==> config.mk <==
export PLATFORM = asap7
export DESIGN_NAME = truth_table_sweeper_flat
export DESIGN_NICKNAME = d
export VERILOG_FILES = /design/src/rtl/truth_table_sweeper_if.sv /design/src/rtl/truth_table_sweeper.sv /design/src/flat_wrapper.sv
export SDC_FILE = /design/constraint.sdc
export NUM_CORES = 1
export LEC_CHECK = 0
export BUFFER_PORTS_ARGS = -buffer_cell BUFx2_ASAP7_75t_R
export CAP_MARGIN = 30
export CORE_AREA = 3 3 8.6 14.3
export CORNER = TC
export DETAILED_ROUTE_END_ITERATION = 8
export DIE_AREA = 0 0 11.6 17.3
export GPL_ROUTABILITY_DRIVEN = 1
export GPL_TIMING_DRIVEN = 0
export PLACE_DENSITY = 0.86
export SLEW_MARGIN = 20
export SYNTH_ARGS = -nofsm -noshare
export SYNTH_HDL_FRONTEND = slang
export SYNTH_SLANG_ARGS = --single-unit
==> constraint.sdc <==
# times in ps, capacitances in fF
create_clock -name clk -period 345 [get_ports clk]
set_clock_uncertainty 20 [all_clocks]
set_input_delay 34.5 -clock clk [delete_from_list [all_inputs] [get_ports clk]]
set_output_delay 34.5 -clock clk [all_outputs]
set_load 5 [all_outputs]
==> src/rtl/truth_table_sweeper_if.sv <==
// Signal bundle between the truth-table sweeper and the breadboard/monitor side.
// The master modport is the sweeper end; the slave modport is the function block and log consumer.
interface truth_table_sweeper_if;
    logic       start;
    logic [3:0] vec_out;
    logic [2:0] resp_in;
    logic       busy;
    logic       done;
    logic       pass;
    logic [4:0] err_count;
    logic [3:0] first_err_idx;
    logic       first_err_vld;
    logic       log_valid;
    logic [3:0] log_idx;
    logic [2:0] log_resp;
    logic [2:0] log_exp;
    logic       log_mismatch;

    modport master (
        input  start, resp_in,
        output vec_out, busy, done, pass, err_count, first_err_idx, first_err_vld,
               log_valid, log_idx, log_resp, log_exp, log_mismatch
    );

    modport slave (
        output start, resp_in,
        input  vec_out, busy, done, pass, err_count, first_err_idx, first_err_vld,
               log_valid, log_idx, log_resp, log_exp, log_mismatch
    );
endinterface

==> src/rtl/truth_table_sweeper.sv <==
// Steps {w,x,y,z} through 0..15, samples {f4,f5,f6} after a settle window and
// checks each sample against EXP_TABLE, logging per vector and summarising the sweep.
module truth_table_sweeper #(
    parameter int unsigned SETTLE_CYC = 2,
    parameter logic [47:0] EXP_TABLE  = 48'h80A_803_80A_EDA
) (
    input  logic                  clk,
    input  logic                  rst,
    truth_table_sweeper_if.master bus
);
    localparam logic [1:0] ST_IDLE   = 2'd0;
    localparam logic [1:0] ST_SETTLE = 2'd1;
    localparam logic [1:0] ST_SAMPLE = 2'd2;
    localparam logic [1:0] ST_DONE   = 2'd3;

    localparam logic [7:0] SETTLE_LOAD = (SETTLE_CYC > 0) ? 8'(SETTLE_CYC - 1) : 8'd0;
    localparam logic       NO_SETTLE   = (SETTLE_CYC == 0);

    logic [1:0] state_q, state_d;
    logic [7:0] cnt_q, cnt_d;
    logic [3:0] vec_q, vec_d;
    logic       busy_q, busy_d;
    logic       done_q, done_d;
    logic       pass_q, pass_d;
    logic [4:0] err_q, err_d;
    logic [3:0] fidx_q, fidx_d;
    logic       fvld_q, fvld_d;
    logic       lvld_q, lvld_d;
    logic [3:0] lidx_q, lidx_d;
    logic [2:0] lresp_q, lresp_d;
    logic [2:0] lexp_q, lexp_d;
    logic       lmis_q, lmis_d;

    logic [5:0] exp_base;
    logic [2:0] exp_w;
    logic       mism_w;

    // Bit offset 3*idx built from shifts to keep the select index narrow.
    assign exp_base = {1'b0, vec_q, 1'b0} + {2'b00, vec_q};
    assign exp_w    = EXP_TABLE[exp_base +: 3];
    assign mism_w   = (bus.resp_in != exp_w);

    always_comb begin
        state_d = state_q;
        cnt_d   = cnt_q;
        vec_d   = vec_q;
        busy_d  = busy_q;
        done_d  = 1'b0;
        pass_d  = pass_q;
        err_d   = err_q;
        fidx_d  = fidx_q;
        fvld_d  = fvld_q;
        lvld_d  = 1'b0;
        lidx_d  = lidx_q;
        lresp_d = lresp_q;
        lexp_d  = lexp_q;
        lmis_d  = lmis_q;

        case (state_q)
            ST_IDLE: begin
                if (bus.start) begin
                    err_d  = '0;
                    pass_d = 1'b0;
                    fvld_d = 1'b0;
                    fidx_d = '0;
                    busy_d = 1'b1;
                    vec_d  = '0;
                    cnt_d  = SETTLE_LOAD;
                    state_d = NO_SETTLE ? ST_SAMPLE : ST_SETTLE;
                end
            end
            ST_SETTLE: begin
                if (cnt_q == 8'd0) begin
                    state_d = ST_SAMPLE;
                end else begin
                    cnt_d = cnt_q - 8'd1;
                end
            end
            ST_SAMPLE: begin
                lvld_d  = 1'b1;
                lidx_d  = vec_q;
                lresp_d = bus.resp_in;
                lexp_d  = exp_w;
                lmis_d  = mism_w;
                if (mism_w) begin
                    err_d = err_q + 5'd1;
                    if (!fvld_q) begin
                        fidx_d = vec_q;
                        fvld_d = 1'b1;
                    end
                end
                if (vec_q == 4'd15) begin
                    state_d = ST_DONE;
                    busy_d  = 1'b0;
                    done_d  = 1'b1;
                    // Uses the updated count so the last vector's mismatch is included.
                    pass_d  = (err_d == 5'd0);
                end else begin
                    vec_d   = vec_q + 4'd1;
                    cnt_d   = SETTLE_LOAD;
                    state_d = NO_SETTLE ? ST_SAMPLE : ST_SETTLE;
                end
            end
            ST_DONE: begin
                state_d = ST_IDLE;
                vec_d   = '0;
            end
            default: state_d = ST_IDLE;
        endcase
    end

    always_ff @(posedge clk or posedge rst) begin
        if (rst) begin
            state_q <= ST_IDLE;
            cnt_q   <= '0;
            vec_q   <= '0;
            busy_q  <= 1'b0;
            done_q  <= 1'b0;
            pass_q  <= 1'b0;
            err_q   <= '0;
            fidx_q  <= '0;
            fvld_q  <= 1'b0;
            lvld_q  <= 1'b0;
            lidx_q  <= '0;
            lresp_q <= '0;
            lexp_q  <= '0;
            lmis_q  <= 1'b0;
        end else begin
            state_q <= state_d;
            cnt_q   <= cnt_d;
            vec_q   <= vec_d;
            busy_q  <= busy_d;
            done_q  <= done_d;
            pass_q  <= pass_d;
            err_q   <= err_d;
            fidx_q  <= fidx_d;
            fvld_q  <= fvld_d;
            lvld_q  <= lvld_d;
            lidx_q  <= lidx_d;
            lresp_q <= lresp_d;
            lexp_q  <= lexp_d;
            lmis_q  <= lmis_d;
        end
    end

    assign bus.vec_out       = vec_q;
    assign bus.busy          = busy_q;
    assign bus.done          = done_q;
    assign bus.pass          = pass_q;
    assign bus.err_count     = err_q;
    assign bus.first_err_idx = fidx_q;
    assign bus.first_err_vld = fvld_q;
    assign bus.log_valid     = lvld_q;
    assign bus.log_idx       = lidx_q;
    assign bus.log_resp      = lresp_q;
    assign bus.log_exp       = lexp_q;
    assign bus.log_mismatch  = lmis_q;
endmodule
==> src/flat_wrapper.sv <==
// flat-port wrapper written by rule: the top's interface ports become plain ports
module truth_table_sweeper_flat 
#(
    parameter int unsigned SETTLE_CYC = 2,
    parameter logic [47:0] EXP_TABLE  = 48'h80A_803_80A_EDA
)
  (clk, rst, bus_start, bus_resp_in, bus_vec_out, bus_busy, bus_done, bus_pass, bus_err_count, bus_first_err_idx, bus_first_err_vld, bus_log_valid, bus_log_idx, bus_log_resp, bus_log_exp, bus_log_mismatch);
  truth_table_sweeper_if bus_i ();
  input  logic clk;
  input  logic rst;
  input wire logic [$bits(bus_i.start)-1:0] bus_start;
  input wire logic [$bits(bus_i.resp_in)-1:0] bus_resp_in;
  output wire logic [$bits(bus_i.vec_out)-1:0] bus_vec_out;
  output wire logic [$bits(bus_i.busy)-1:0] bus_busy;
  output wire logic [$bits(bus_i.done)-1:0] bus_done;
  output wire logic [$bits(bus_i.pass)-1:0] bus_pass;
  output wire logic [$bits(bus_i.err_count)-1:0] bus_err_count;
  output wire logic [$bits(bus_i.first_err_idx)-1:0] bus_first_err_idx;
  output wire logic [$bits(bus_i.first_err_vld)-1:0] bus_first_err_vld;
  output wire logic [$bits(bus_i.log_valid)-1:0] bus_log_valid;
  output wire logic [$bits(bus_i.log_idx)-1:0] bus_log_idx;
  output wire logic [$bits(bus_i.log_resp)-1:0] bus_log_resp;
  output wire logic [$bits(bus_i.log_exp)-1:0] bus_log_exp;
  output wire logic [$bits(bus_i.log_mismatch)-1:0] bus_log_mismatch;
  assign bus_i.start = bus_start;
  assign bus_i.resp_in = bus_resp_in;
  assign bus_vec_out = bus_i.vec_out;
  assign bus_busy = bus_i.busy;
  assign bus_done = bus_i.done;
  assign bus_pass = bus_i.pass;
  assign bus_err_count = bus_i.err_count;
  assign bus_first_err_idx = bus_i.first_err_idx;
  assign bus_first_err_vld = bus_i.first_err_vld;
  assign bus_log_valid = bus_i.log_valid;
  assign bus_log_idx = bus_i.log_idx;
  assign bus_log_resp = bus_i.log_resp;
  assign bus_log_exp = bus_i.log_exp;
  assign bus_log_mismatch = bus_i.log_mismatch;
  truth_table_sweeper #(.SETTLE_CYC(SETTLE_CYC), .EXP_TABLE(EXP_TABLE)) u_core (.clk(clk), .rst(rst), .bus(bus_i));
endmodule
Word level (Yosys, flattened, before mapping) --
Index checks and enable logic that the tools add are counted.
Cells by class: shifts and indexed selects 1, reductions and logical operators 13, equal/unequal tests 12, add/subtract/negate cells 4, multiplexer cells 29
Operator list (number):
- $shiftx A48 B7 Y3 const A | 1
- $mux W8 | 3
- $pmux W8 S3 | 1
- $mux W4 | 4
- $mux W5 | 3
- $pmux W4 S3 | 1
- $pmux W5 S2 | 1
- $reduce_and A3 Y1 | 3
- $logic_not A8 Y1 | 1
- $mux W1 | 8
- $ne A2 B2 Y1 const B | 4
- $pmux W2 S4 | 1
- $pmux W4 S2 | 1
- $reduce_and A4 Y1 | 2
- $sub A8 B1 Y8 const B | 1
- $add A5 B4 Y6 | 1
- $mux W2 | 3
- $ne A2 B1 Y1 const B | 3
- $pmux W1 S2 | 3
- $reduce_bool A3 Y1 | 2
- $add A5 B1 Y5 const B | 1
- $logic_not A5 Y1 | 1
- $add A4 B1 Y4 const B | 1
- $eq A2 B2 Y1 const B | 2
- other kinds (6) | 7
Storage, ports and cells: register bits after elaboration 39, output and inout bits 29, input bits 6, logic and storage cells 73

Logic depth before layout (Yosys ltp) --
Gate-level depths: netlist of run 1.
word-level depth 8, mapped depth 10, mapped depth without buffers 8

Least setup slack after synthesis of run 1 --
Ideal clock, no wire load.
kind flip-flop to flip-flop, start point register u_core.vec_q[2], in the netlist u_core.bus.vec_out[2], end point register u_core.err_q[3], in the netlist u_core.bus.err_count[3], setup time 8.6 ps, path slack -21.5 ps, path buffers 1, clock period less this slack 366.5 ps, arrival 337.8 ps, data required time 316.4 ps, stages on the path, launching flop included 9, path through DFFASRHQNx1 > INVx2 > OA211x2 > OA31x2 > OA211x2 > BUFx6f > OR3x2 > OA211x2 > AO221x2
On the way: cells in the longest elaborated chain, start to end 6
RTL lines:
- from (decl) | RTL line truth_table_sweeper.sv:21 | logic [3:0] vec_q, vec_d;
- from (signal assigned) | RTL line truth_table_sweeper.sv:131 | vec_q <= vec_d;
- $add A5 B4 Y6 | RTL line truth_table_sweeper.sv:39 | assign exp_base = {1'b0, vec_q, 1'b0} + {2'b00, vec_q};
- $shiftx A48 B7 Y3 | RTL line truth_table_sweeper.sv:40 | assign exp_w = EXP_TABLE[exp_base +: 3];
- $ne A3 B3 Y1 | RTL line truth_table_sweeper.sv:41 | assign mism_w = (bus.resp_in != exp_w);
- $mux W5 | RTL line truth_table_sweeper.sv:85 | if (mism_w) begin
- $mux W5 | RTL line truth_table_sweeper.sv:59 | case (state_q)
- $pmux W5 S2 | RTL line truth_table_sweeper.sv:59
- to (signal assigned) | RTL line truth_table_sweeper.sv:135 | err_q <= err_d;
- to (decl) | RTL line truth_table_sweeper.sv:25 | logic [4:0] err_q, err_d;
No other way between the ends. The select of a mux whose other input is x is not followed. A chain may end at the register's enable or synchronous reset.

Worst setup path in the final report of run 1 --
start point register u_core.vec_q[0], in the netlist u_core.bus.vec_out[0], end point register u_core.err_q[3], in the netlist u_core.bus.err_count[3]
The elaborated chain is that of the path after synthesis.

==> results of run 1 <==
[sequential cells by signal, summed over array words and instances, names as in the netlist]
name                      flops
u_core.cnt_q                  8
u_core.bus.err_count          5
u_core.bus.first_err_idx      4
u_core.bus.log_idx            4
u_core.bus.vec_out            4
u_core.bus.log_exp            3
u_core.bus.log_resp           3
u_core.state_q                2
u_core.bus.busy               1
u_core.bus.done               1
u_core.bus.first_err_vld      1
u_core.bus.log_mismatch       1
u_core.bus.log_valid          1
u_core.bus.pass               1
[kinds of logic after synthesis]
logic type,Yosys count,synth area share
xor gates and xnor gates,1,0.00512
other,1,0.00140
AOI/OAI and AO/OA,73,0.259
DFF,39,0.472
buffers and inverters,50,0.100
and+or+nand+nor,54,0.163
[placed cells by master (no fill, tap or decap), types with 2 or more instances in the layout]
master and count:
AND3x1 7, AO32x1 4, AO221x1 2, BUFx3 17, NOR2x1 8, OA21x2 20
OAI21x1 6, BUFx6f 3, BUFx12 2, OR2x2 2, NAND2x1 8, BUFx2 41
OR4x1 2, INVx2 3, AND2x2 3, AND4x1 4, OA211x2 5, DFFASRHQNx1 39
AO21x1 18, INVx4 2, INVx1 34, OR3x1 11, NAND2x2 4, TIEHIx1 39
BUFx4 5, AOI21x1 12
[worst max path at each step]
| stage | from | endpoint | slack (ps) | cells after the start |
|---|---|---|---|---|
| after floorplan | u_core.bus.vec_out[2] | u_core.bus.err_count[3] | -17 | 8 |
| after global placement | u_core.bus.vec_out[2] | u_core.bus.err_count[3] | -25 | 8 |
| after detailed placement | u_core.bus.vec_out[2] | u_core.bus.err_count[3] | -27 | 8 |
| after CTS | u_core.bus.vec_out[1] | u_core.bus.err_count[3] | -9 | 9 |
| after global routing | u_core.bus.vec_out[1] | u_core.bus.err_count[3] | -6 | 8 |
| final | u_core.bus.vec_out[0] | u_core.bus.err_count[3] | -0.7 | 8 |
[power by group through the flow]
| stage | clock network, mW | logic [mW] | registers [mW] |
|---|---|---|---|
| after floorplan | 0 | 0.00710 | 0.0918 |
| after global placement | 0 | 0.00933 | 0.0918 |
| after detailed placement | 0 | 0.0105 | 0.0917 |
| after CTS | 0.0895 | 0.0117 | 0.0887 |
| after global routing | 0.0937 | 0.0124 | 0.0886 |
| final | 0.0887 | 0.0115 | 0.0887 |
[worst max-delay path, delay by kind of cell (launching register included)]
kind,cells,cell delay (ps)
AO/OA/AOI/OAI,5,173
flip-flops,1,62
AND/OR/NAND/NOR,2,54
buffers and inverters,1,30
[timing repair]
| item | in CTS | in global routing |
|---|---|---|
| endpoints found under the hold margin | 19 | 0 |
| setup endpoints to repair | 13 | 12 |
| setup buffers | 11 | 6 |
| resized for setup | 8 | 2 |
| hold buffers | 3 | 0 |
| pin swaps | 5 | 7 |
[synth_stat cells]
library cell / count
DFFASRHQNx1: 39
INVx1: 36
OA21x2: 20
AO21x1: 18
AOI21x1: 12
OR3x1: 11
NAND2x1: 10
NOR2x1: 9
AND3x1: 7
BUFx2: 6
OAI21x1: 6
OA211x2: 5
AND2x2: 4
AND4x1: 4
AO32x1: 4
AO221x1: 2
BUFx12f: 2
BUFx6f: 2
INVx2: 2
NAND2x2: 2
OR2x2: 2
OR4x1: 2
AO211x2: 1
AO221x2: 1
AO22x1: 1
INVx3: 1
INVx6: 1
NAND3x1: 1
NOR3x1: 1
OA22x2: 1
OA31x2: 1
OAI22x1: 1
OR3x2: 1
TIEHIx1: 1
XNOR2x2: 1
[per-layer routing]
metal	vias up	wire, µm	part of all wire	track usage
M7	-	0	0	0
M6	0	0	0	0
M5	0	17	0.024	0.0120
M4	26	80	0.11	0.0209
M3	156	413	0.57	0.100
M2	1339	210	0.29	0.0747
M1	891	-	-	-
[final cells by class]
cell class	count	area share
plain buffers	9	0.0278
clock buffers	6	0.0175
multi-input cells	128	0.332
inverters	40	0.0478
repair buffers	55	0.110
clock inverters	2	0.00428
flip-flops and latches	39	0.362
tie cells	39	0.0417
well taps	80	0.0571
[metrics by stage]
step | area [µm²] | total power, mW | setup slack, ps | TNS, ps | std cells
2_1_floorplan | 33.1 | 0.0989 | -17.1 | -24.6 | 256
3_3_place_gp | 37.9 | 0.101 | -24.7 | -101 | 370
3_5_place_dp | 38.1 | 0.102 | -27.2 | -130 | 371
4_1_cts | 40.4 | 0.190 | -8.59 | -12.6 | 393
5_1_grt | 40.9 | 0.195 | -5.52 | -11.8 | 398
6_report | 40.9 | 0.189 | -0.728 | -0.728 | 398
==> results.cfg, run 1 <==
[power_and_ir_drop]
p_clk_frac = 0.470
ir_drop_mv = 3.35
switching_share = 0.295
leakage_nw = 38.8
pwr-share-comb = 0.061
internal_power_mw = 0.133
power_density_nw_per_um2 = 4620
power_switching_mw = 0.0557
p_seq_frac = 0.469

[grt]
grt_overflow = 0
track_usage = 0.0433
grt_max_degree = 24
grt_pass1_vias = 2204
grt_pass1_wl_um = 1120

[critical_path]
cp_cell_sequence = BUFx12 > NAND2x2 > OA21x2 > OA211x2 > OA211x2 > OR3x2 > OA211x2 > AO221x2
cp_slowest_stage_delay_ps = 62
required_ps = 377
startpoint_type = flop
crit_path_end_kind = flop
critPathKind = reg2reg
cp_common_cell = OA211x2
cp.arrival_ps = 378
cp_slowest_cell = DFFASRHQNx1
ff2ff_path_depth = 8
r2r_slack_ps = -0.7
worstPathMaxFanout = 6
worstReg2RegStart = u_core.bus.vec_out[0]
r2r-end = u_core.bus.err_count[3]

[timing]
slew_viol_final = 0
slew_headroom = 0.747
holdWs_ps = 1.11
min_period_over_period = 1.00
fin_crit_ps = 346
fmax_mhz = 2890
rsz0062_at_grt = true
hold_viol = 0
setup_ws_ps = -0.728
setup_viol = 1
worst_pin_slew_ps = 80.9

[placement]
hpwl_um = 536
gp_congestion = 0.487
port_buffers = 34

[final_layout]
drive_gt1_frac = 0.377
utilization = 0.681
multi_input_area_um2 = 13.6
nets = 323
diodes = 0
register_area_um2 = 14.8
syn2layout_area_growth_pct = 30.6
n_fill_cell = 329

[run_status]
status = finished with violations
violations = setup timing

[clocking]
cts_buffers = 5
cts_num_sinks = 39
htree_num_levels = 2
clk_latency_ps = 58
cts_tree = built
cts_root_buf = BUFx4
clkTransAtPathRegs_ps = 25
clock_path_buffers = 2

[synth]
netlist_instances = 218
synth.distinct_cells = 35
netlist_area_um2 = 31.3
yosysTopAreaCellShare = 0.472
ys_ff_latch = 39
synth.avg_cell_area_um2 = 0.144
synthTopCellsByArea = DFFASRHQNx1 (47%), OA21x2 (6.5%), AO21x1 (5.0%)
synth_warnings = 1
yosysTopAreaCell = DFFASRHQNx1
seq_area_frac_synth = 0.472

[floorplan]
dieWidth_um = 11.6
fp.coreArea_um2 = 60.1
die_h_um = 17.3
start_util = 0.521
rows = 40
die-area_um2 = 201
ios = 35

[route]
vias = 2412
routedWlPerCell_um = 1.81
drtPass1Iterations = 4
wl_um = 721
drtIter0Drc = 59
drc = 0
ant_nets = 0
vias_per_cell = 6.06

[hold_path]
min_path_type = in2async

[run]
maxCapViolations = 0
Note: power is estimated with default switching activity, not from simulation.
==> run 2, diff against run 1 <==
--- a/config.mk
+++ b/config.mk
@@ -7,13 +7,13 @@
 export LEC_CHECK = 0
 export BUFFER_PORTS_ARGS = -buffer_cell BUFx2_ASAP7_75t_R
 export CAP_MARGIN = 30
-export CORE_AREA = 3 3 8.6 14.3
+export CORE_AREA = 1 1 6.6 12.2
 export CORNER = TC
+export CTS_BUF_LIST = BUFx4_ASAP7_75t_R BUFx8_ASAP7_75t_R
 export DETAILED_ROUTE_END_ITERATION = 8
-export DIE_AREA = 0 0 11.6 17.3
+export DIE_AREA = 0 0 7.6 13.2
 export GPL_ROUTABILITY_DRIVEN = 1
-export GPL_TIMING_DRIVEN = 0
-export PLACE_DENSITY = 0.86
+export PLACE_DENSITY = 0.87
 export SLEW_MARGIN = 20
 export SYNTH_ARGS = -nofsm -noshare
 export SYNTH_HDL_FRONTEND = slang
==> results.cfg, run 2 (same netlist as run 1, synthesis figures left out) <==
[run_status]
status = complete, no violations

[final_layout]
layout_common_cells = DFFASRHQNx1 (39), TIEHIx1 (39), INVx1 (36), BUFx2 (36)
drive_gt1_frac = 0.356
nets = 317
largest_register_ffs = 8
design_area_um2 = 39.6
diodes = 0
syn2layout_area_growth_pct = 26.5
stdcell_count = 394
largest_register = u_core.cnt_q
utilization = 0.643

[clocking]
cts_buffers = 5
htree_num_levels = 2
cts_num_sinks = 39
clk_latency_ps = 57
clkTransAtPathRegs_ps = 24
cts_root_buf = BUFx4
clock_path_buffers = 2
cts_tree = built

[power_and_ir_drop]
power_density_nw_per_um2 = 4520
power.total_mw = 0.179
leakage_nw = 35.8
ir_drop_mv = 3.58

[route]
vias = 2276
vias_per_cell = 5.78
routedWlPerCell_um = 1.58
drc = 0
wl_um = 624
ant_nets = 0
drtIter0Drc = 90
drtPass1Iterations = 3

[grt]
grt_overflow = 0
grt_max_degree = 40
track_usage = 0.0805
grt_pass1_wl_um = 1040
grt_pass1_vias = 2244

[hold_path]
min_path_type = in2reg

[critical_path]
cp_slowest_stage_delay_ps = 80
startpoint_type = flop
required_ps = 377
cp.arrival_ps = 377
critPathKind = reg2reg
worstPathMaxFanout = 4
crit_path_end_kind = flop
cp_slowest_cell = DFFASRHQNx1
cp_common_cell = OA211x2
cp_cell_sequence = BUFx3 > OA211x2 > OA31x2 > OA211x2 > OR3x2 > OA211x2 > AO221x2

[timing]
setup_viol = 0
slew_headroom = 0.580
worst_pin_slew_ps = 134
holdWs_ps = 3.17
slew_viol_final = 0
fmax_mhz = 2900
rsz0062_at_grt = true
fin_crit_ps = 345
hold_viol = 0
min_period_over_period = 1.00

[floorplan]
die_h_um = 13.2
rows = 41
ios = 35
die-area_um2 = 100
dieWidth_um = 7.60
start_util = 0.508
fp.coreArea_um2 = 61.6

[placement]
port_buffers = 34
placed_area_um2 = 38.5
hpwl_um = 475
gp_congestion = 0.525
dp_cells = 382

[run]
maxCapViolations = 0
-- run 2: repair_timing --
| item | in CTS | in global routing |
|---|---|---|
| resized for setup | 1 | 1 |
| endpoints found under the setup margin | 6 | 2 |
| hold buffers | 2 | 0 |
| pin swaps | 2 | 2 |
| setup buffers | 2 | 0 |
| gates cloned | 0 | 0 |
| hold endpoints to repair | 42 | 0 |
-- run 2: area by class of cell --
cell class	instances	area (µm²)
Timing Repair Buffer	58	4.67
Clock buffer	6	0.612
Multi-Input combinational cell	128	13.4
Clock inverter	2	0.146
Tap cell	82	2.39
Sequential cell	39	14.8
Tie cell	39	1.71
Fill cell	355	22.0
Inverter	40	1.90
-- run 2: metal layers --
| metal | routed length [µm] | track usage | up-vias | part of all wire |
|---|---|---|---|---|
| M1 | - | - | 879 | - |
| M2 | 183 | 0.140 | 1260 | 0.29 |
| M3 | 377 | 0.193 | 108 | 0.60 |
| M4 | 42 | 0.0242 | 29 | 0.067 |
| M5 | 21 | 0.0294 | 0 | 0.034 |
| M6 | 0 | 0 | 0 | 0 |
| M7 | 0 | 0 | - | 0 |
-- run 2: power breakdown --
part | internal [mW] | switching (mW) | leakage, nW
sequential | 0.0887 | 0 | 6.55
combinational | 0.00254 | 0.00782 | 28.4
clock | 0.0335 | 0.0464 | 0.870
-- run 2: through the flow --
stage               worst slack [ps]  TNS (ps)
floorplan                      -17.1     -24.6
global placement              -0.673    -0.673
detailed placement             -5.40     -8.63
CTS                            0.171         0
global route                   -5.72     -10.2
finish                        0.0255         0
-- run 2: worst max-delay path: cells and delay by family (launching register included) --
family	cells	cell delay, ps
compound gates	5	166
buf+inv	1	30
flops	1	80
simple gates	1	43
-- run 2: worst paths after layout --
path,from,to,slack [ps],depth (start not counted)
setup reg to reg,u_core.bus.vec_out[3],u_core.bus.err_count[3],0.03,7
setup / recovery,u_core.bus.vec_out[3],u_core.bus.err_count[3],0.03,7
max in group asynchronous,rst,u_core.bus.log_exp[2],254,4
hold / removal,bus_resp_in[0],u_core.bus.log_resp[0],3,3
min in group asynchronous,rst,u_core.bus.log_valid,7,4
hold reg to reg,u_core.bus.log_exp[2],u_core.bus.log_exp[2],36,1
==> run 3, diff against run 2 <==
--- a/config.mk
+++ b/config.mk
@@ -13,7 +13,7 @@
 export DETAILED_ROUTE_END_ITERATION = 8
 export DIE_AREA = 0 0 7.6 13.2
 export GPL_ROUTABILITY_DRIVEN = 1
-export PLACE_DENSITY = 0.87
+export PLACE_DENSITY = 0.83
 export SLEW_MARGIN = 20
 export SYNTH_ARGS = -nofsm -noshare
 export SYNTH_HDL_FRONTEND = slang
==> results.cfg, run 3 (same netlist as run 1, synthesis figures left out) <==
[run_status]
status = complete, no violations

[final_layout]
drive_gt1_frac = 0.355
largest_register_ffs = 8
syn2layout_area_growth_pct = 26.9
design_area_um2 = 39.7
nets = 318
register_area_um2 = 14.8
layout_common_cells = DFFASRHQNx1 (39), TIEHIx1 (39), INVx1 (36), BUFx2 (36)
largest_register = u_core.cnt_q
multi_input_area_um2 = 13.4
stdcell_count = 395
n_fill_cell = 348
diodes = 0

[timing]
fmax_mhz = 2920
min_period_over_period = 0.992
fin_crit_ps = 342
worst_pin_slew_ps = 122
holdWs_ps = 5.87
fin_tns_setup_ps = 0
rsz0062_at_grt = true
setup_viol = 0
slew_headroom = 0.618
slew_viol_final = 0
hold_viol = 0

[placement]
gp_congestion = 0.519
placed_area_um2 = 38.4
hpwl_um = 483
port_buffers = 34
dp_cells = 381

[grt]
grt_overflow = 0
grt_max_degree = 40
grt_pass1_wl_um = 1010
track_usage = 0.0785
grt_pass1_vias = 2240

[clocking]
htree_num_levels = 2
clock_path_buffers = 2
cts_buffers = 5
clkTransAtPathRegs_ps = 22
cts_num_sinks = 39
cts_root_buf = BUFx4
cts_tree = built
clk_latency_ps = 56

[floorplan]
fp.coreArea_um2 = 61.6
die_h_um = 13.2
ios = 35
dieWidth_um = 7.60
rows = 41
start_util = 0.508
die-area_um2 = 100

[critical_path]
critPathTopFamily = compound AO/OA/AOI/OAI gates
worstPathMaxFanout = 8
cp_slowest_cell = DFFASRHQNx1
cp_common_cell = OA211x2
required_ps = 376
cp.depth = 8
r2r_slack_ps = 3
crit_path_end_kind = flop
critPathKind = reg2reg
startpoint_type = flop
critPathBufInv = 1
cp_cell_sequence = BUFx6f > NAND2x2 > OA21x2 > OA211x2 > OA211x2 > OR3x2 > OA211x2 > AO221x2
cp_slowest_stage_delay_ps = 61
cp.arrival_ps = 374
ff2ff_path_depth = 8

[run]
maxCapViolations = 0

[route]
ant_nets = 0
drc = 0
drtPass1Iterations = 4
routedWlPerCell_um = 1.58
vias = 2298
m4RoutedLength_um = 39
wl_um = 626
wl_m3_um = 380
vias_per_cell = 5.82
m2Wirelength_um = 186
drtIter0Drc = 29

[power_and_ir_drop]
switching_share = 0.280
internal_power_mw = 0.129
ir_drop_mv = 3.73
p_clk_frac = 0.445
p_seq_frac = 0.497
power_switching_mw = 0.0501
leakage_nw = 36.1
pwr-share-comb = 0.058
power_density_nw_per_um2 = 4500
power.total_mw = 0.179

[hold_path]
hold_depth = 3
min_path_type = in2reg
[run 3: final timing paths]
check | from | to
hold reg to reg | u_core.bus.log_exp[2] | u_core.bus.log_exp[2]
setup / recovery | u_core.bus.vec_out[0] | u_core.bus.err_count[3]
hold / removal | bus_resp_in[0] | u_core.bus.log_resp[0]
setup reg to reg | u_core.bus.vec_out[0] | u_core.bus.err_count[3]
min in group asynchronous | rst | u_core.bus.log_valid
max in group asynchronous | rst | u_core.bus.err_count[0]
[run 3: worst min-delay path: stages]
cell and delay [ps]:
BUFx2 18, OR3x1 29, OA21x2 17
[run 3: power by group through the flow]
stage / clock network (mW) / logic, mW / registers (mW)
after floorplan: 0 / 0.00710 / 0.0918
after global placement: 0 / 0.00990 / 0.0917
after detailed placement: 0 / 0.00990 / 0.0917
after CTS: 0.0813 / 0.0103 / 0.0888
after global routing: 0.0856 / 0.0112 / 0.0887
final: 0.0795 / 0.0105 / 0.0888
[run 3: final cells by class]
cell class | instances | share of cell area
clock inverters | 1 | 0.00147
inverters | 40 | 0.0477
tie cells | 39 | 0.0430
well taps | 82 | 0.0602
flip-flops and latches | 39 | 0.372
multi-input cells | 128 | 0.336
clock buffers | 7 | 0.0180
repair buffers | 59 | 0.121
[run 3: through the flow]
step           worst slack (ps)   util
6_report                   2.74  0.645
4_1_cts                   -2.41  0.639
3_3_place_gp               3.06  0.624
2_1_floorplan             -17.1      -
3_5_place_dp              -5.18  0.624
5_1_grt                   -3.55  0.645
[run 3: metal layers]
metal	global-route usage	vias to the layer above	share of wire
M1	-	881	-
M2	0.134	1275	0.30
M3	0.190	116	0.61
M4	0.0222	26	0.062
M5	0.0310	0	0.030
M6	0	0	0
M7	0	-	0
[run 3: repair_timing]
action / 4_1_cts / 5_1_grt
setup endpoints to repair: 4 / 6
resized for setup: 1 / 0
hold buffers: 2 / 0
hold endpoints to repair: 39 / 0
setup buffers: 0 / 4
pin swaps: 5 / 2
